### src/rtl/apb_pkg.sv
// Shared constants and types for the APB register-file completer.
// State encoding, default bus widths and the wait-counter width live here.
package apb_pkg;

  localparam int APB_ADDR_W = 8;
  localparam int APB_DATA_W = 8;
  localparam int WAIT_W     = 4;

  typedef enum logic {
    ST_IDLE   = 1'b0,
    ST_ACCESS = 1'b1
  } state_t;

endpackage

### src/rtl/apb_slave_regs.sv
// Byte register storage for the APB completer, cleared by asynchronous reset.
// Contents are exported as one flat bus; register i sits at [i*DATA_W +: DATA_W].
module apb_slave_regs
  import apb_pkg::*;
#(
  parameter int ADDR_W   = APB_ADDR_W,
  parameter int DATA_W   = APB_DATA_W,
  parameter int NUM_REGS = 16
) (
  input  logic                       clk,
  input  logic                       rst,
  input  logic                       wr_en,
  input  logic [ADDR_W-1:0]          wr_idx,
  input  logic [DATA_W-1:0]          wr_data,
  output logic [NUM_REGS*DATA_W-1:0] contents
);

  // Index decode by comparison keeps the full address width; the caller only
  // raises wr_en for in-range indices.
  always_ff @(posedge clk or posedge rst) begin
    if (rst) begin
      contents <= '0;
    end else if (wr_en) begin
      for (int i = 0; i < NUM_REGS; i++) begin
        if (wr_idx == ADDR_W'(i)) begin
          contents[i*DATA_W +: DATA_W] <= wr_data;
        end
      end
    end
  end

endmodule

### src/rtl/apb_regfile_slave.sv
// APB completer with NUM_REGS byte registers and WAIT_CYCLES wait states per transfer.
// Out-of-range addresses complete with pslverr_o and never touch storage.
module apb_regfile_slave
  import apb_pkg::*;
#(
  parameter int ADDR_W      = APB_ADDR_W,
  parameter int DATA_W      = APB_DATA_W,
  parameter int NUM_REGS    = 16,
  parameter int WAIT_CYCLES = 2
) (
  input  logic                       pclk,
  input  logic                       preset,
  input  logic                       psel_i,
  input  logic                       penable_i,
  input  logic [ADDR_W-1:0]          paddr_i,
  input  logic                       pwrite_i,
  input  logic [DATA_W-1:0]          pwdata_i,
  output logic [DATA_W-1:0]          prdata_o,
  output logic                       pready_o,
  output logic                       pslverr_o,
  output logic [NUM_REGS*DATA_W-1:0] regs_o
);

  localparam logic [WAIT_W-1:0] WAIT_LOAD   = WAIT_W'(WAIT_CYCLES);
  // One extra bit so NUM_REGS == 2**ADDR_W is representable.
  localparam logic [ADDR_W:0]   NUM_REGS_LIM = (ADDR_W+1)'(NUM_REGS);

  state_t                     state;
  state_t                     state_next;
  logic [WAIT_W-1:0]          count;
  logic [WAIT_W-1:0]          count_next;
  logic                       pready;
  logic                       in_range;
  logic                       wr_en;
  logic [DATA_W-1:0]          rd_sel;
  logic [NUM_REGS*DATA_W-1:0] contents;

  assign in_range = ({1'b0, paddr_i} < NUM_REGS_LIM);

  always_ff @(posedge pclk or posedge preset) begin
    if (preset) begin
      state <= ST_IDLE;
      count <= '0;
    end else begin
      state <= state_next;
      count <= count_next;
    end
  end

  // Any select in IDLE starts a transfer, even if penable is already high.
  always_comb begin
    state_next = state;
    count_next = count;
    case (state)
      ST_IDLE: begin
        if (psel_i) begin
          state_next = ST_ACCESS;
          count_next = WAIT_LOAD;
        end
      end
      ST_ACCESS: begin
        if (!psel_i || pready) begin
          state_next = ST_IDLE;
        end else if (penable_i && (count != '0)) begin
          count_next = count - 1'b1;
        end
      end
      default: begin
        state_next = ST_IDLE;
        count_next = '0;
      end
    endcase
  end

  always_comb begin
    pready = 1'b0;
    if ((state == ST_ACCESS) && (count == '0) && psel_i && penable_i) begin
      pready = 1'b1;
    end
  end

  always_comb begin
    rd_sel = '0;
    for (int i = 0; i < NUM_REGS; i++) begin
      if (paddr_i == ADDR_W'(i)) begin
        rd_sel = contents[i*DATA_W +: DATA_W];
      end
    end
  end

  assign wr_en     = pready && pwrite_i && in_range;
  assign pready_o  = pready;
  assign pslverr_o = pready && !in_range;
  assign prdata_o  = (pready && !pwrite_i && in_range) ? rd_sel : '0;
  assign regs_o    = contents;

  apb_slave_regs #(
    .ADDR_W   (ADDR_W),
    .DATA_W   (DATA_W),
    .NUM_REGS (NUM_REGS)
  ) u_regs (
    .clk      (pclk),
    .rst      (preset),
    .wr_en    (wr_en),
    .wr_idx   (paddr_i),
    .wr_data  (pwdata_i),
    .contents (contents)
  );

endmodule

### config.mk
export PLATFORM = ihp-sg13g2
export DESIGN_NAME = apb_regfile_slave
export DESIGN_NICKNAME = d
export VERILOG_FILES = /design/src/rtl/apb_pkg.sv /design/src/rtl/apb_slave_regs.sv /design/src/rtl/apb_regfile_slave.sv
export SDC_FILE = /design/constraint.sdc
export NUM_CORES = 1
export LEC_CHECK = 0
export ABC_AREA = 1
export BUFFER_PORTS_ARGS = -buffer_cell sg13g2_buf_4
export CORE_MARGIN = 20
export CORE_UTILIZATION = 55
export DETAILED_ROUTE_END_ITERATION = 7
export GPL_ROUTABILITY_DRIVEN = 0
export PLACE_DENSITY = 0.84
export SLEW_MARGIN = 40
export SYNTH_ARGS = -nofsm -noshare
export SYNTH_HDL_FRONTEND = slang
export SYNTH_SLANG_ARGS = --single-unit
### constraint.sdc
create_clock -name pclk -period 3.5 [get_ports pclk]
set_input_delay 0.525 -clock pclk [delete_from_list [all_inputs] [get_ports pclk]]
set_output_delay 0.525 -clock pclk [all_outputs]
set_load 0.005 [all_outputs]
### ihp-sg13g2_excerpts/config.mk
# From ihp-sg13g2/config.mk (excerpt)
# A value set with ?= is a default, which the design's own settings replace.
export DONT_USE_CELLS += \
sg13g2_lgcp_1 \
sg13g2_sighold \
sg13g2_slgcp_1 \
sg13g2_dfrbp_2
export IO_PLACER_V ?= Metal2
export IO_PLACER_H ?= Metal3
export CORE_MARGIN ?= 17.5
export PLACE_DENSITY ?= 0.65
export MIN_ROUTING_LAYER    ?= Metal2
export MAX_ROUTING_LAYER    ?= Metal5
### ihp-sg13g2_excerpts/tech.lef
# From ihp-sg13g2/lef/sg13g2_tech.lef (excerpt)
LAYER Metal1
  TYPE ROUTING ;
  DIRECTION HORIZONTAL ;
  PITCH 0.42 ;
  WIDTH 0.16 ;
END Metal1
LAYER Metal2
  TYPE ROUTING ;
  DIRECTION VERTICAL ;
  PITCH 0.48 ;
  WIDTH 0.20 ;
END Metal2
LAYER Metal3
  TYPE ROUTING ;
  DIRECTION HORIZONTAL ;
  PITCH 0.42 ;
  WIDTH 0.20 ;
END Metal3
LAYER Metal4
  TYPE ROUTING ;
  DIRECTION VERTICAL ;
  PITCH 0.48 ;
  WIDTH 0.20 ;
END Metal4
LAYER Metal5
  TYPE ROUTING ;
  DIRECTION HORIZONTAL ;
  PITCH 0.42 ;
  WIDTH 0.20 ;
END Metal5
# From ihp-sg13g2/lef/sg13g2_stdcell.lef (excerpt)
SITE CoreSite
  CLASS CORE ;
  SIZE 0.48 BY 3.78 ;
END CoreSite
### ihp-sg13g2_excerpts/setRC.tcl
# From ihp-sg13g2/setRC.tcl (excerpt)
# kohm/um and pF/um, for estimates until the routed wires are extracted.
set_layer_rc -layer Metal2 -resistance 2.53519E-03 -capacitance 1.69121E-04
set_layer_rc -layer Metal3 -resistance 1.54329E-03 -capacitance 1.82832E-04
set_layer_rc -layer Metal4 -resistance 6.31424E-04 -capacitance 1.66454E-04
set_layer_rc -layer Metal5 -resistance 6.84051E-04 -capacitance 8.57431E-05
set_wire_rc -signal -resistance 2.07259E-03 -capacitance 1.73072E-04
set_wire_rc -clock -resistance 2.48603E-03 -capacitance 1.44812E-04
### ihp-sg13g2_excerpts/cells.lib
/* Excerpt of the cell library that the flow read, with its values unchanged. It holds, for a
   selection of cell families, the type with the most total area after synthesis of run 1. It also
   covers part of the worst setup path after layout of run 1. Delay tables are given for some arcs
   of that path, cut to the rows and columns near its slews and loads. Everything else is left out.
   */
/* ihp-sg13g2/lib/sg13g2_stdcell_typ_1p20V_25C.lib */
library (sg13g2_stdcell_typ_1p20V_25C) {
  delay_model : table_lookup;
  capacitive_load_unit (1,pf);
  leakage_power_unit : "1pW";
  time_unit : "1ns";
  voltage_unit : "1V";
  nom_temperature : 25;
  nom_voltage : 1.2;
  operating_conditions (sg13g2_stdcell_typ_1p20V_25C) {
    process : 1;
    temperature : 25;
    voltage : 1.2;
  }
  lu_table_template (TIMING_DELAY_7x7ds1) {
    variable_1 : input_net_transition;
    variable_2 : total_output_net_capacitance;
  }
  cell (sg13g2_buf_1) {
    area : 7.2576;
    pin (X) {
      direction : "output";
      function : "A";
      timing () {
        related_pin : "A";
        timing_sense : positive_unate;
        timing_type : combinational;
        cell_rise (TIMING_DELAY_7x7ds1) {
          index_1 ("0.0966, 0.174, 0.3294, 0.6408, 1.263");
          index_2 ("0.001, 0.0234, 0.039");
          values ( \
            "0.0829743, 0.149228, 0.192875", \
            "0.103788, 0.170779, 0.214343", \
            "0.132908, 0.202704, 0.246186", \
            "0.172056, 0.249008, 0.292117", \
            "0.224761, 0.315172, 0.358203" \
          );
        }
      }
    }
    pin (A) {
      direction : "input";
      capacitance : 0.00226339;
      rise_capacitance : 0.00229273;
      fall_capacitance : 0.00223405;
    }
  }
  cell (sg13g2_dfrbpq_1) {
    area : 48.9888;
    cell_leakage_power : 510.516;
    pin (Q) {
      direction : "output";
      function : "IQ";
    }
    pin (CLK) {
      direction : "input";
      capacitance : 0.00276968;
      rise_capacitance : 0.00296935;
      fall_capacitance : 0.00253673;
    }
    pin (D) {
      direction : "input";
      capacitance : 0.00141962;
      rise_capacitance : 0.00140953;
      fall_capacitance : 0.00142972;
    }
    pin (RESET_B) {
      direction : "input";
      capacitance : 0.00508666;
      rise_capacitance : 0.00509659;
      fall_capacitance : 0.00507838;
    }
    ff (IQ,IQN) {
      clear : "RESET_B'";
      clocked_on : "CLK";
      next_state : "D";
    }
  }
  cell (sg13g2_nand2_1) {
    area : 7.2576;
    cell_leakage_power : 81.2456;
    pin (Y) {
      direction : "output";
      function : "!(A*B)";
      timing () {
        related_pin : "B";
        timing_sense : negative_unate;
        timing_type : combinational;
        cell_rise (TIMING_DELAY_7x7ds1) {
          index_1 ("0.0186, 0.0966, 0.174");
          index_2 ("0.001, 0.0234");
          values ( \
            "0.0264791, 0.090237", \
            "0.0522366, 0.133473", \
            "0.0659379, 0.1681" \
          );
        }
      }
    }
    pin (A) {
      direction : "input";
      capacitance : 0.00288593;
      rise_capacitance : 0.00292764;
      fall_capacitance : 0.00284422;
    }
    pin (B) {
      direction : "input";
      capacitance : 0.00297812;
      rise_capacitance : 0.00309603;
      fall_capacitance : 0.0028602;
    }
  }
  cell (sg13g2_nand3_1) {
    area : 9.072;
    pin (Y) {
      direction : "output";
      function : "!(A*B*C)";
      timing () {
        related_pin : "A";
        timing_sense : negative_unate;
        timing_type : combinational;
        cell_fall (TIMING_DELAY_7x7ds1) {
          index_1 ("0.0186, 0.0966");
          index_2 ("0.001, 0.0234, 0.039");
          values ( \
            "0.0439296, 0.180243, 0.273306", \
            "0.0694206, 0.217081, 0.310674" \
          );
        }
      }
      timing () {
        related_pin : "B";
        timing_sense : negative_unate;
        timing_type : combinational;
        cell_fall (TIMING_DELAY_7x7ds1) {
          index_1 ("0.0186, 0.0966, 0.174, 0.3294");
          index_2 ("0.001, 0.0234, 0.039");
          values ( \
            "0.0533148, 0.188643, 0.281644", \
            "0.0793009, 0.223065, 0.316535", \
            "0.0964369, 0.254611, 0.349713", \
            "0.119542, 0.308527, 0.411013" \
          );
        }
      }
    }
    pin (A) {
      direction : "input";
      capacitance : 0.00287977;
      rise_capacitance : 0.00291574;
      fall_capacitance : 0.0028438;
    }
    pin (B) {
      direction : "input";
      capacitance : 0.00300949;
      rise_capacitance : 0.00311491;
      fall_capacitance : 0.00290407;
    }
    pin (C) {
      direction : "input";
      capacitance : 0.00297917;
      rise_capacitance : 0.00310025;
      fall_capacitance : 0.00285809;
    }
  }
  cell (sg13g2_nor2_1) {
    area : 7.2576;
    cell_leakage_power : 82.9235;
    pin (Y) {
      direction : "output";
      function : "!(A+B)";
    }
    pin (A) {
      direction : "input";
      capacitance : 0.00304068;
      rise_capacitance : 0.00301218;
      fall_capacitance : 0.00306918;
    }
    pin (B) {
      direction : "input";
      capacitance : 0.00291906;
      rise_capacitance : 0.00299277;
      fall_capacitance : 0.00284534;
    }
  }
  cell (sg13g2_nor2b_1) {
    area : 9.072;
    pin (Y) {
      direction : "output";
      function : "!(A+!B_N)";
      timing () {
        related_pin : "A";
        timing_sense : negative_unate;
        timing_type : combinational;
        cell_rise (TIMING_DELAY_7x7ds1) {
          index_1 ("0.0186, 0.0966, 0.174");
          index_2 ("0.001, 0.0234, 0.039, 0.0648");
          values ( \
            "0.035322, 0.168088, 0.258256, 0.406608", \
            "0.0582541, 0.20336, 0.293643, 0.442558", \
            "0.0706163, 0.236802, 0.328509, 0.477004" \
          );
        }
      }
    }
    pin (A) {
      direction : "input";
      capacitance : 0.00292348;
      rise_capacitance : 0.00299738;
      fall_capacitance : 0.00284958;
    }
    pin (B_N) {
      direction : "input";
      capacitance : 0.00226593;
      rise_capacitance : 0.00229613;
      fall_capacitance : 0.00223574;
    }
  }
  cell (sg13g2_o21ai_1) {
    area : 9.072;
    cell_leakage_power : 126.64;
    pin (Y) {
      direction : "output";
      function : "!((A1+A2)*B1)";
    }
    pin (A1) {
      direction : "input";
      capacitance : 0.00337155;
      rise_capacitance : 0.00346418;
      fall_capacitance : 0.00327892;
    }
    pin (A2) {
      direction : "input";
      capacitance : 0.0033406;
      rise_capacitance : 0.00352754;
      fall_capacitance : 0.00315366;
    }
    pin (B1) {
      direction : "input";
      capacitance : 0.00320963;
      rise_capacitance : 0.00329962;
      fall_capacitance : 0.00311964;
    }
  }
}
# Yosys cells after proc, flatten, opt, wreduce, memory -nomap -nowiden
# Cells that the tools add are included.
# totals
register_bits,133
in_bits,21
output_inout_bits,138
word_cells,97
# classes
add_sub_neg,1
n_lt_le_gt_ge,1
eq_ne,18
muxes,25
bitwise_logic,1
n_reduce_logical,33
# ops
op,count
two-way mux 8 bit,17
equality test 8 x 4 -> 1 bit (second input constant),8
equality test 8 x 3 -> 1 bit (second input constant),4
AND reduction 2 bit,16
equality test 8 x 2 -> 1 bit (second input constant),2
two-way mux 4 bit,3
logical AND 1 bit,9
equality test 8 x 1 -> 1 bit (second input constant),1
logical NOT 8 bit,1
< comparator 8 x 5 -> 1 bit (second input constant),1
one-hot mux 4 bit (2 select lines),1
logical NOT 4 bit,1
inequality test 2 bit (second input constant),2
nonzero test 4 bit,1
subtractor 4 x 1 -> 4 bit (second input constant),1
logical NOT 1 bit,3
two-way mux 1 bit,3
AND reduction 3 bit,1
inequality test 2 x 1 -> 1 bit (second input constant),1
one-hot mux 1 bit (2 select lines),1
logical OR 1 bit,1
inverter 1 bit,1

# Logic depth before layout (Yosys ltp)
# Gate-level depths: netlist of run 1.
# depth
depth_word,18
ltp_mapped,13
depth_no_buf,9

# By module
# From an unflattened synthesis of run 1, not the netlist that was laid out.
# hier_totals
hier_cells,942
area_unflattened_um2,14785.5
# modules_own_cells
mod,instances,cells_per_inst,area_per_inst_um2,seq_area_each_um2
apb_slave_regs,1,613,11681.1,6270.6
apb_regfile_slave,1,329,3104.4,244.9

# Worst setup path before layout of run 1
# No wires, ideal clock.
# synth_path
path_type,input to output
from,input paddr_i[4]
to,output prdata_o[5]
arrival_ns,1.295
t_required_ns,2.975
slack_ns,1.680
stages,11
n_path_buf,2
path_cell_list,nor2_1 -> nand3_1 -> nor2b_1 -> buf_2 -> buf_2 -> nand3_1 -> nand2_1 -> nor2_1 -> nand2_1 -> nor2_1 -> nor2b_1
# synth_via
elab_chain_cells,18
word_cells_on_any_way,35
cone_classes,order compare: 1; eq/ne: 15; mux: 17; reduce/logical: 2
# synth_lines
item,line_no,rtl
"start, declared",apb_regfile_slave.sv:15,"input logic [ADDR_W-1:0] paddr_i,"
logical NOT 8 bit,apb_regfile_slave.sv:85,if (paddr_i == ADDR_W'(i)) begin
two-way mux 8 bit (16 in a row),apb_regfile_slave.sv:85,
two-way mux 8 bit *,apb_regfile_slave.sv:94,assign prdata_o = (pready && !pwrite_i && in_range) ? rd_sel : '0;
"end, declared",apb_regfile_slave.sv:18,"output logic [DATA_W-1:0] prdata_o,"
# Every way passes the cells marked *; elsewhere a longest branch is shown, timed or not.

# Worst setup path in the final report of run 1
# layout_path
from,input paddr_i[4]
to,output prdata_o[6]
# The elaborated chain is that of the path after synthesis.

# The excerpt's cells in the synthesized netlist of run 1
# synth_cells_by_type
cell,count,area_um2
dfrbpq_1,133,6515.5
nand2_1,218,1582.2
nand3_1,146,1324.5
o21ai_1,133,1206.6
nor2_1,45,326.6
buf_1,20,145.2
nor2b_1,14,127.0
types not in the excerpt (12),79,956.2
all cells,788,12183.7

# Cell delays on the worst setup path of the routed design of run 1
# Extracted parasitics: loads include the wires, and delays are computed at the effective capacitance, not at the whole load.
# layout_path_start
path_type,input to output
port_arrival_ns,0.5250
# layout_arcs
cell,arc,edge_in_out,wire_delay_in_ns,in_slew_ns,fanout,load_cap_pF,arc_delay_ns
buf_4,A -> X,fall -> fall,0.0001,0.0001,1,0.0037,0.0554
nor2_1,A -> Y,fall -> rise,0.0000,0.0177,3,0.0122,0.1072
nand3_1,B -> Y,rise -> fall,0.0002,0.1145,2,0.0108,0.1477
nor2b_1,A -> Y,fall -> rise,0.0001,0.1191,6,0.0409,0.3139
buf_1,A -> X,rise -> rise,0.0013,0.3465,8,0.0335,0.2330
buf_1,A -> X,rise -> rise,0.0007,0.1435,5,0.0195,0.1506
nand3_1,A -> Y,rise -> fall,0.0002,0.0882,1,0.0119,0.1379
nand2_1,B -> Y,fall -> rise,0.0002,0.1247,1,0.0107,0.0956
nor2_1,B -> Y,rise -> fall,0.0002,0.0726,1,0.0074,0.0564
nand2_1,B -> Y,fall -> rise,0.0001,0.0390,1,0.0038,0.0417
nor2_1,B -> Y,rise -> fall,0.0000,0.0321,1,0.0062,0.0387
nor2b_1,A -> Y,fall -> rise,0.0001,0.0312,1,0.0137,0.1154
buf_4,A -> X,rise -> rise,0.0003,0.1294,1,0.0103,0.1329
# layout_capture
arrival_ns,2.1550
t_required_ns,2.9750
slack_ns,0.8200

==> results of run 1 <==
## synthesized netlist by cell type, drive strengths merged
cell type,n
nand2,219
nand3,146
dfrbpq,133
o21ai,133
buf,73
nor2,47
inv,18
nor2b,15
nand2b,2
a21oi,1
nor3,1
## cell type report
cell class / count / share of cell area (%)
Multi-Input combinational cell: 564 / 29.29
Timing Repair Buffer: 269 / 19.49
Clock inverter: 5 / 0.1711
Inverter: 18 / 0.6274
Sequential cell: 133 / 40.96
Clock buffer: 49 / 9.456
## per-layer routing
layer / wire, um / vias up
Metal2: 16140 / 3099
Metal3: 14240 / 364
Metal5: 23 / -
Metal1: - / 3216
Metal4: 2513 / 6
## logic make-up after synthesis
family                 share of synthesized area, %
flip-flops                                    53.48
AND/OR/NAND/NOR                               28.27
buffers and inverters                         8.280
AO/OA/AOI/OAI                                 9.978
## per-stage QoR
stage	std cells	setup slack [ns]
5_1_grt	1038	0.7235
2_1_floorplan	788	0.4947
4_1_cts	1038	0.8876
6_report	1038	0.8200
3_3_place_gp	984	1.007
3_5_place_dp	984	0.9096
## worst paths after layout
check	end	slack, ns	cells after the start
max	prdata_o[6]	0.82	13
min	count[3]$_DFFE_PP0P_	0.30	2
max reg2reg	u_regs.contents[33]$_DFFE_PP0P_	1.50	13
min reg2reg	count[3]$_DFFE_PP0P_	0.30	2
max in group asynchronous	u_regs.contents[81]$_DFFE_PP0P_	2.00	6
min in group asynchronous	u_regs.contents[6]$_DFFE_PP0P_	0.49	2
## cell usage in the layout (no fill, tap or decap)
cell type	instances
nand2_1	218
buf_4	158
nand3_1	146
o21ai_1	133
dfrbpq_1	133
buf_1	110
nor2_1	45
buf_8	33
inv_1	22
buf_16	16
nor2b_1	14
nor2_2	2
nand2b_2	2
nand2_2	1
nor2b_2	1
inv_2	1
a21oi_1	1
nor3_1	1
buf_2	1
## worst max-delay path: stages
cell	delay, ns
buf_4	0.06
nor2_1	0.11
nand3_1	0.15
nor2b_1	0.31
buf_1	0.23
buf_1	0.15
nand3_1	0.14
nand2_1	0.10
nor2_1	0.06
nand2_1	0.04
nor2_1	0.04
nor2b_1	0.12
buf_4	0.13
## state kept, by name, indices dropped and copies added, names as in the netlist
name / count
state: 1
u_regs.contents: 128
count: 4
## report_power, final
group | switching, mW | internal (mW)
clock network | 0.577 | 1.36
registers | 0.00752 | 2.08
logic | 0.0860 | 0.0413
==> metrics.log, run 1 <==
[metrics] power density of the placed cells: between 200 and 300 mW/mm^2
[metrics] number of maximum-capacitance violations: 0
[metrics] placed wire-length estimate: around 25000 um
[metrics] number of vias after detailed routing: about 6.7k
[metrics] Power, Total: a little over 4 mW
[metrics] largest clock skew in the final design: roughly 0.011 ns
[metrics] final-report setup violation count: 0
[metrics] unrepaired setup endpoints after global routing: no
[metrics] outcome: finished with violations
[metrics] post-synth net total: between 800 and 900
[metrics] Metal4 track demand over resource in global routing: less than 1%
[metrics] wire per inst: between 30 and 40 um
[metrics] hold buffer count at CTS: 0
[metrics] headroom to the max-slew limit: 84.92%
[metrics] Metal2 Resource Use GR: between 30% and 40%
[metrics] source-to-sink clock delay at the later pin of the worst-skew pair: between 0.3 and 0.4 ns
[metrics] global-route wire length before repair: about 49000 um
[metrics] area enclosed by the die boundary: around 0.036 mm^2
[metrics] share of post-route cells with drive strength above 1: a little over 20%
[metrics] root buffer cell: buf_8
[metrics] Clock Path Buffers: 3
[metrics] max-fanout violation count: 1
[metrics] count of pins on the block boundary: 159
[metrics] Worst Hold Margin: between 0.3 and 0.4 ns
[metrics] router iterations before antenna repair: 4
[metrics] Post-Syn Area: between 0.01 and 0.015 mm^2
[metrics] net count of the finished layout: between 1k and 1.5k
[metrics] clock tree sinks: about 130
[metrics] arrival time of the worst setup path: 2.15 ns
[metrics] path type of the worst min-delay path: reg2reg
[metrics] dominant cells by area after synthesis: dfrbpq_1 53%, nand2_1 13%, nand3_1 11%
[metrics] fin crit period: 2.680 ns
[metrics] share of the synthesized area in the top cell type: roughly 53%
[metrics] effective utilization at floorplan: 57.19%
[metrics] die extent in y: around 190 um
[metrics] antenna violations before repair: 0
[metrics] standard cell core area: around 0.021 mm^2
[metrics] chip width: 188.8 um
[metrics] Ant. Diodes: 0
[metrics] top achievable clock speed: roughly 370 MHz
[metrics] critical path launch point: paddr_i[4]
[metrics] VDD IR max: roughly 0.014 V
[metrics] antenna-violating nets left: 0
[metrics] Metal3 track demand over resource in global routing: 18.54%
[metrics] Final Hold Fails: 0
[metrics] WS Path Type: in2out
[metrics] startpoint of the most critical register-to-register path: count[0]$_DFFE_PP0P_
[metrics] count of standard-cell rows: 38
[metrics] violations in the final reports: fanout limit
[metrics] summed area of non-filler cells in the final layout: 0.01591 mm^2
[metrics] hold_sp: count[3]$_DFFE_PP0P_
[metrics] Seq/Total Area, Yosys: around 53%
[metrics] Max Transition Viols Final: 0
[metrics] Tightest Pin Transition: roughly 0.38 ns
[metrics] ratio of final minimum period to clock period: 76.57%
[metrics] number of flip-flops and latches in the synthesized netlist: approximately 130
[metrics] area used by sequential logic in the layout: 0.006516 mm^2
[metrics] TritonCTS clock tree: built
[metrics] number of different library cells in the post-synthesis netlist: 19
[metrics] gr busiest metal: Metal2
[metrics] via count of the first global-routing pass: 6399
[metrics] initial detailed-routing violation count: 608
[metrics] Post-CTS Setup Repair Bufs: 0
[metrics] total clock buffers created by CTS: between 40 and 50
[metrics] area delta synth->final: 30.56%
[metrics] global-route usage over all layers: 12.18%
[metrics] Data required, critical path: 2.97 ns
[metrics] pin count of the biggest net entering global routing: 17
[metrics] number of gates given a new drive strength after cts: 0
[metrics] number of buffers inserted by port buffering: around 160
[metrics] post-placement cell area: 0.01438 mm^2
[metrics] combined area of the multi-input logic cells: ~0.0047 mm^2
[metrics] syn_area_per_cell: approximately 15 um^2
[metrics] core utilization of the finished layout: 74.66%
[metrics] Routed WL: around 33000 um
[metrics] Cells after Synth: 788
[metrics] largest fanout on the critical path: 8
[metrics] capturing element type of the critical path: output port
[metrics] total grt overflow: 0
[metrics] tap cell count: 0
[metrics] clock transition at the register clock pins on the worst setup and hold paths after CTS: ~0.02 ns
[metrics] Yosys warning count: 1
[metrics] deepest level of the CTS H-tree: 5
[metrics] drt via density: about 6.4
[metrics] total negative slack: 0 ns
[metrics] DRC errors left: 0
[metrics] layout filler cell count: ~900
[metrics] CP Launch Type: primary input
[metrics] leakage power figure: around 480 nW
[metrics] cell type contributing the most total cell area after synthesis: dfrbpq_1
Power figures use the tool's default switching activity.
==> run 2: changes to the inputs <==
==> constraint.sdc (replaced) <==
create_clock -name pclk -period 2.5 [get_ports pclk]
set_input_delay 0.375 -clock pclk [delete_from_list [all_inputs] [get_ports pclk]]
set_output_delay 0.375 -clock pclk [all_outputs]
set_load 0.005 [all_outputs]
==> metrics.log, run 2 (same netlist as run 1, synthesis figures left out) <==
[metrics] via count of the first global-routing pass: 6280
[metrics] leakage power figure: about 480 nW
[metrics] destination of the worst hold path: state$_DFF_PP0_
[metrics] cell mode on critical path: nor2_1
[metrics] fin crit period: 2.218 ns
[metrics] largest fanout on the critical path: 8
[metrics] tap cell count: 0
[metrics] summed area of non-filler cells in the final layout: 0.01599 mm^2
[metrics] Critical Path, Cell by Cell: buf_4, nor2_1, nand3_1, nor2b_1, buf_2, buf_1, nand3_1, nand2_1, nor2_1, nand2_1, nor2_1, nor2b_1, buf_4
[metrics] total clock buffers created by CTS: 49
[metrics] portion of total power attributed to the clock network: around 47%
[metrics] CP Launch Type: primary input
[metrics] startpoint of the most critical register-to-register path: count[0]$_DFFE_PP0P_
[metrics] area enclosed by the die boundary: about 0.036 mm^2
[metrics] pin count of the biggest net entering global routing: 17
[metrics] number of maximum-capacitance violations: 0
[metrics] unrepaired setup endpoints after global routing: no
[metrics] Post-CTS Setup Repair Bufs: 0
[metrics] effective utilization at floorplan: between 50% and 60%
[metrics] area delta synth->final: 31.26%
[metrics] router iterations before antenna repair: 5
[metrics] max-fanout violation count: 1
[metrics] initial detailed-routing violation count: 498
[metrics] Power, Total: 5.826 mW
[metrics] Data required, critical path: 2.12 ns
[metrics] number of buffers inserted by port buffering: ~160
[metrics] Tightest Pin Transition: 0.3594 ns
[metrics] total grt overflow: 0
[metrics] number of standard cells in the final layout excluding fillers: roughly 1.0k
[metrics] deepest level of the CTS H-tree: 5
[metrics] top achievable clock speed: roughly 450 MHz
[metrics] setup slack of the most critical reg-to-reg path: around 0.53 ns
[metrics] clock tree sinks: ~130
[metrics] Routed WL: between 30000 and 40000 um
[metrics] Net Switching: roughly 950 uW
[metrics] VDD IR max: around 0.016 V
[metrics] count of pins on the block boundary: 159
[metrics] net switching share of the total power: around 16%
[metrics] TritonCTS clock tree: built
[metrics] DRC errors left: 0
[metrics] headroom to the max-slew limit: between 80% and 90%
[metrics] Critical-path top delay cell: nor2b_1
[metrics] power density of the placed cells: 364.3 mW/mm^2
[metrics] hold buffer count at CTS: 0
[metrics] largest registers: u_regs.contents (128), count (4), state (1)
[metrics] Ant. Diodes: 0
[metrics] source-to-sink clock delay at the later pin of the worst-skew pair: 0.37 ns
[metrics] number of cells on the worst hold path: 3
[metrics] die extent in y: roughly 190 um
[metrics] placed instance count: about 990
[metrics] pre-CTS setup slack: ~0.34 ns
[metrics] combinational fraction of design power: ~3.1%
[metrics] max reg flops: between 100 and 150
[metrics] Worst path max stage delay: ~0.26 ns
[metrics] layout filler cell count: 907
[metrics] antenna-violating nets left: 0
[metrics] critical path launch point: paddr_i[4]
[metrics] core utilization of the finished layout: about three quarters
[metrics] standard cell core area: around 0.021 mm^2
[metrics] total negative slack: 0 ns
[metrics] leading cell type in the layout, fill and taps excluded: nand2_1
[metrics] path type of the worst min-delay path: in2reg
[metrics] global-route wire length before repair: around 50000 um
[metrics] clock transition at the register clock pins on the worst setup and hold paths after CTS: roughly 0.02 ns
[metrics] violations in the final reports: fanout limit
[metrics] WS Path Type: in2out
[metrics] root buffer cell: buf_8
[metrics] arrival time of the worst setup path: approximately 1.8 ns
[metrics] depth of the most critical reg-to-reg path: 11
[metrics] chip width: 188.8 um
[metrics] outcome: finished with violations
[metrics] final setup margin: approximately 0.28 ns
[metrics] sequential share of power: 50.2%
[metrics] drt via density: roughly 6.5
[metrics] ratio of final minimum period to clock period: 88.74%
[metrics] Worst Hold Margin: ~0.19 ns
[metrics] hold_sp: psel_i
[metrics] antenna violations before repair: 0
[metrics] Clock Path Buffers: 3
[metrics] Biggest register: u_regs.contents
[metrics] placed wire-length estimate: 25660 um
[metrics] wire per inst: ~32 um
[metrics] Final Hold Fails: 0
[metrics] Max Transition Viols Final: 0
[metrics] internal power contribution: 4.872 mW
[metrics] number of vias after detailed routing: around 6.8k
[metrics] largest clock skew in the final design: ~0.0067 ns
[metrics] post-placement cell area: ~0.014 mm^2
[metrics] number of gates given a new drive strength after cts: 0
[metrics] global-route usage over all layers: 12.37%
[metrics] net count of the finished layout: 1065
[metrics] final-report setup violation count: 0
[metrics] capturing element type of the critical path: output port
[metrics] end of the worst register-to-register path: u_regs.contents[102]$_DFFE_PP0P_
[metrics] leading cell types in the layout, fill and taps excluded: 218 x nand2_1, 159 x buf_4, 146 x nand3_1
[metrics] count of standard-cell rows: 38
[metrics] share of post-route cells with drive strength above 1: 21.30%
## run 2: worst max-delay path by stage
stage | cells after the start | end
after global routing | 13 | prdata_o[1]
after floorplan | 1 | count[0]$_DFFE_PP0P_
final | 13 | prdata_o[1]
after global placement | 12 | prdata_o[2]
after detailed placement | 13 | prdata_o[1]
after CTS | 13 | prdata_o[1]
## run 2: final cells by class
cell class                      count  area, um^2  share of cell area [%]
Sequential cell                   133        6516                   40.74
Multi-Input combinational cell    564        4659                   29.14
Timing Repair Buffer              278        3184                   19.91
Clock buffer                       49        1504                   9.406
Inverter                           18       101.6                  0.6354
Clock inverter                      5       27.22                  0.1702
## run 2: critical path, delay by kind of cell
kind / cells / cell delay, ns
buffers and inverters: 4 / 0.52
AND/OR/NAND/NOR: 9 / 0.93
## run 2: power groups by stage
stage	Clock, mW	Combinational, mW	Sequential (mW)
2_1_floorplan	0	0.103	2.95
3_3_place_gp	0	0.172	2.94
3_5_place_dp	0	0.177	2.95
4_1_cts	2.71	0.179	2.92
5_1_grt	2.82	0.196	2.92
6_report	2.72	0.181	2.92
## run 2: metal layers
| layer | vias to the layer above | wire, um | track usage [%] |
|---|---|---|---|
| Metal1 | 3243 | - | - |
| Metal2 | 3134 | 16230 | 31.74 |
| Metal3 | 429 | 14150 | 18.51 |
| Metal4 | 9 | 3006 | 0.8702 |
| Metal5 | - | 92 | 0 |
==> run 3: changes to the inputs <==
--- a/config.mk
+++ b/config.mk
@@ -5,7 +5,6 @@
 export SDC_FILE = /design/constraint.sdc
 export NUM_CORES = 1
 export LEC_CHECK = 0
-export ABC_AREA = 1
 export BUFFER_PORTS_ARGS = -buffer_cell sg13g2_buf_4
 export CORE_MARGIN = 20
 export CORE_UTILIZATION = 55
==> metrics.log, run 3 <==
[metrics] Ant. Diodes: 0
[metrics] portion of total power attributed to the clock network: 46.2%
[metrics] area used by sequential logic in the layout: roughly 0.0065 mm^2
[metrics] hold buffer count at CTS: 0
[metrics] VDD IR max: 0.004722 V
[metrics] headroom to the max-slew limit: between 80% and 90%
[metrics] count leader, synth: mux2_1
[metrics] Worst Hold Margin: around 0.18 ns
[metrics] wire per inst: roughly 42 um
[metrics] Data required, critical path: 2.12 ns
[metrics] unrepaired setup endpoints after global routing: no
[metrics] Metal3 wire length: roughly 15000 um
[metrics] setup slack of the most critical reg-to-reg path: just under 0.7 ns
[metrics] sequential share of power: between 50% and 60%
[metrics] CP Launch Type: primary input
[metrics] internal power contribution: approximately 5 mW
[metrics] share of post-route cells with drive strength above 1: roughly 30%
[metrics] largest fanout on the critical path: 8
[metrics] final-report setup violation count: 0
[metrics] end of the worst register-to-register path: u_regs.contents[77]$_DFFE_PP0P_
[metrics] cell mode on critical path: buf_4
[metrics] number of different library cells in the post-synthesis netlist: 32
[metrics] area enclosed by the die boundary: 0.03550 mm^2
[metrics] power density of the placed cells: 371.1 mW/mm^2
[metrics] chip width: between 150 and 200 um
[metrics] die extent in y: roughly 190 um
[metrics] Power, Total: ~5.8 mW
[metrics] post-placement cell area: approximately 0.014 mm^2
[metrics] number of cells on the worst hold path: 2
[metrics] drt via density: just over 7
[metrics] Tightest Pin Transition: approximately 0.39 ns
[metrics] placed wire-length estimate: between 20000 and 25000 um
[metrics] net count of the finished layout: 797
[metrics] Final Hold Fails: 0
[metrics] violations in the final reports: fanout limit
[metrics] clock tree sinks: 133
[metrics] max-fanout violation count: 1
[metrics] Yosys warning count: 1
[metrics] count of standard-cell rows: 38
[metrics] clock transition at the register clock pins on the worst setup and hold paths after CTS: 0.02 ns
[metrics] number of buffers inserted by port buffering: 158
[metrics] number of vias after detailed routing: between 5k and 6k
[metrics] leading cell type in the layout, fill and taps excluded: buf_4
[metrics] syn_area_per_cell: 21.75 um^2
[metrics] arrival time of the worst setup path: ~1.8 ns
[metrics] ratio of final minimum period to clock period: a little under nine tenths
[metrics] Max Transition Viols Final: 0
[metrics] startpoint of the most critical register-to-register path: count[0]$_DFFE_PP0P_
[metrics] root buffer cell: buf_8
[metrics] effective utilization at floorplan: approximately 57%
[metrics] Synth top cells by count: 149 x mux2_1, 133 x dfrbpq_1, 32 x buf_1, 27 x o21ai_1, 24 x a22oi_1
[metrics] area delta synth->final: 29.56%
[metrics] max reg flops: approximately 130
[metrics] ys flop type: dfrbpq_1
[metrics] net switching share of the total power: between 10% and 20%
[metrics] cell type contributing the most total cell area after synthesis: dfrbpq_1
[metrics] count of pins on the block boundary: between 150 and 200
[metrics] tap cell count: 0
[metrics] TritonCTS clock tree: built
[metrics] Post-Syn Area: ~0.012 mm^2
[metrics] total negative slack: 0 ns
[metrics] router iterations before antenna repair: 5
[metrics] number of flip-flops and latches in the synthesized netlist: approximately 130
[metrics] DRC errors left: 0
[metrics] leading cell types in the layout, fill and taps excluded: 158 x buf_4, 149 x mux2_1, 133 x dfrbpq_1
[metrics] pin count of the biggest net entering global routing: 17
[metrics] number of gates given a new drive strength after cts: 0
[metrics] Critical Path, Cell by Cell: buf_4, buf_1, nand2_1, nor3_1, a221oi_1, and4_1, a21oi_1, buf_4
[metrics] number of buffers and inverters on the critical path: 3
[metrics] capturing element type of the critical path: output port
[metrics] top achievable clock speed: around 470 MHz
[metrics] global-route usage over all layers: 12.18%
[metrics] largest clock skew in the final design: approximately 0.0065 ns
[metrics] WS Path Type: in2out
[metrics] largest registers: u_regs.contents (128), count (4), state (1)
[metrics] Seq/Total Area, Yosys: a little over half
[metrics] via count of the first global-routing pass: 5632
[metrics] standard cell core area: 0.02124 mm^2
[metrics] DRT Metal2 WL: 15590 um
[metrics] dominant cells by area after synthesis: dfrbpq_1 54%, mux2_1 22%, buf_8 3.5%
[metrics] Net Switching: about 940 uW
[metrics] outcome: finished with violations
[metrics] layout filler cell count: 822
[metrics] Clock Path Buffers: 3
[metrics] summed area of non-filler cells in the final layout: around 0.016 mm^2
[metrics] hold_sp: psel_i
[metrics] depth of the most critical reg-to-reg path: 6
[metrics] Metal4 wirelength from detailed routing: approximately 2300 um
[metrics] destination of the worst hold path: count[3]$_DFFE_PP0P_
[metrics] path type of the worst min-delay path: in2reg
[metrics] number of maximum-capacitance violations: 0
[metrics] fin crit period: between 2 and 2.5 ns
[metrics] global-route wire length before repair: 47280 um
[metrics] Routed WL: ~33000 um
[metrics] deepest level of the CTS H-tree: 5
[metrics] leakage power figure: between 500 and 600 nW
[metrics] source-to-sink clock delay at the later pin of the worst-skew pair: around 0.37 ns
[metrics] Biggest register: u_regs.contents
[metrics] Cells after Synth: around 560
[metrics] kind of cell with the highest combined delay on the critical path: simple AND/OR/NAND/NOR gates
[metrics] antenna-violating nets left: 0
[metrics] share of the synthesized area in the top cell type: 53.79%
[metrics] initial detailed-routing violation count: roughly 450
[metrics] post-synth net total: approximately 580
[metrics] antenna violations before repair: 0
[metrics] Critical-path top delay cell: nor3_1
[metrics] Worst path max stage delay: ~0.33 ns
[metrics] combined area of the multi-input logic cells: 0.004821 mm^2
[metrics] Post-CTS Setup Repair Bufs: 0
[metrics] total clock buffers created by CTS: roughly 50
[metrics] combinational fraction of design power: approximately 3.4%
[metrics] total grt overflow: 0
## run 3: through the flow
step | std cells | setup WS, ns | utilization, %
after global placement | 725 | 0.4177 | 66.70
after floorplan | 557 | 0.7547 | -
after CTS | 779 | 0.3941 | 73.91
final | 779 | 0.3712 | 73.91
after global routing | 779 | 0.2810 | 73.91
after detailed placement | 725 | 0.4399 | 66.70
## run 3: cell families (layout without fill, tap and decap cells)
family,Yosys count,count (layout),share of synthesized area (%)
simple gates,123,123,9.646
mux,150,150,22.63
buf+inv,65,287,6.426
flops,133,133,53.79
compound gates,86,86,7.511
## run 3: cell type report
type | count | area share (%)
Clock buffer | 49 | 9.583
Sequential cell | 133 | 41.51
Clock inverter | 5 | 0.1734
Multi-Input combinational cell | 359 | 30.71
Inverter | 7 | 0.2543
Timing Repair Buffer | 226 | 17.77
## run 3: metal layers
| metal | global-route usage [%] | vias to the layer above | part of all wire [%] |
|---|---|---|---|
| Metal1 | - | 2549 | - |
| Metal2 | 29.64 | 2697 | 48 |
| Metal3 | 19.42 | 309 | 45 |
| Metal4 | 0.8772 | 8 | 6.9 |
| Metal5 | 0 | - | 0.15 |
## run 3: power by group through the flow
stage	clock network [mW]	logic, mW	registers (mW)
5_1_grt	2.79	0.210	2.94
3_3_place_gp	0	0.181	2.95
2_1_floorplan	0	0.132	2.95
3_5_place_dp	0	0.190	2.96
4_1_cts	2.69	0.191	2.93
6_report	2.69	0.197	2.94
## run 3: worst max path at each step
stage | start | end | slack, ns | cells past startpoint
final | paddr_i[0] | prdata_o[7] | 0.37 | 8
after global routing | count[0]$_DFFE_PP0P_ | prdata_o[5] | 0.28 | 6
after CTS | count[0]$_DFFE_PP0P_ | prdata_o[5] | 0.39 | 6
after detailed placement | paddr_i[1] | prdata_o[7] | 0.44 | 8
after global placement | paddr_i[0] | prdata_o[7] | 0.42 | 8
after floorplan | preset | count[0]$_DFFE_PP0P_ | 0.75 | 1
## run 3: worst register-to-register path, stage by stage (launching register included)
cell,delay (ns)
dfrbpq_1,0.23
nor4_2,0.17
and4_1,0.25
and3_1,0.26
nand2_2,0.17
nor2_2,0.36
mux2_1,0.25
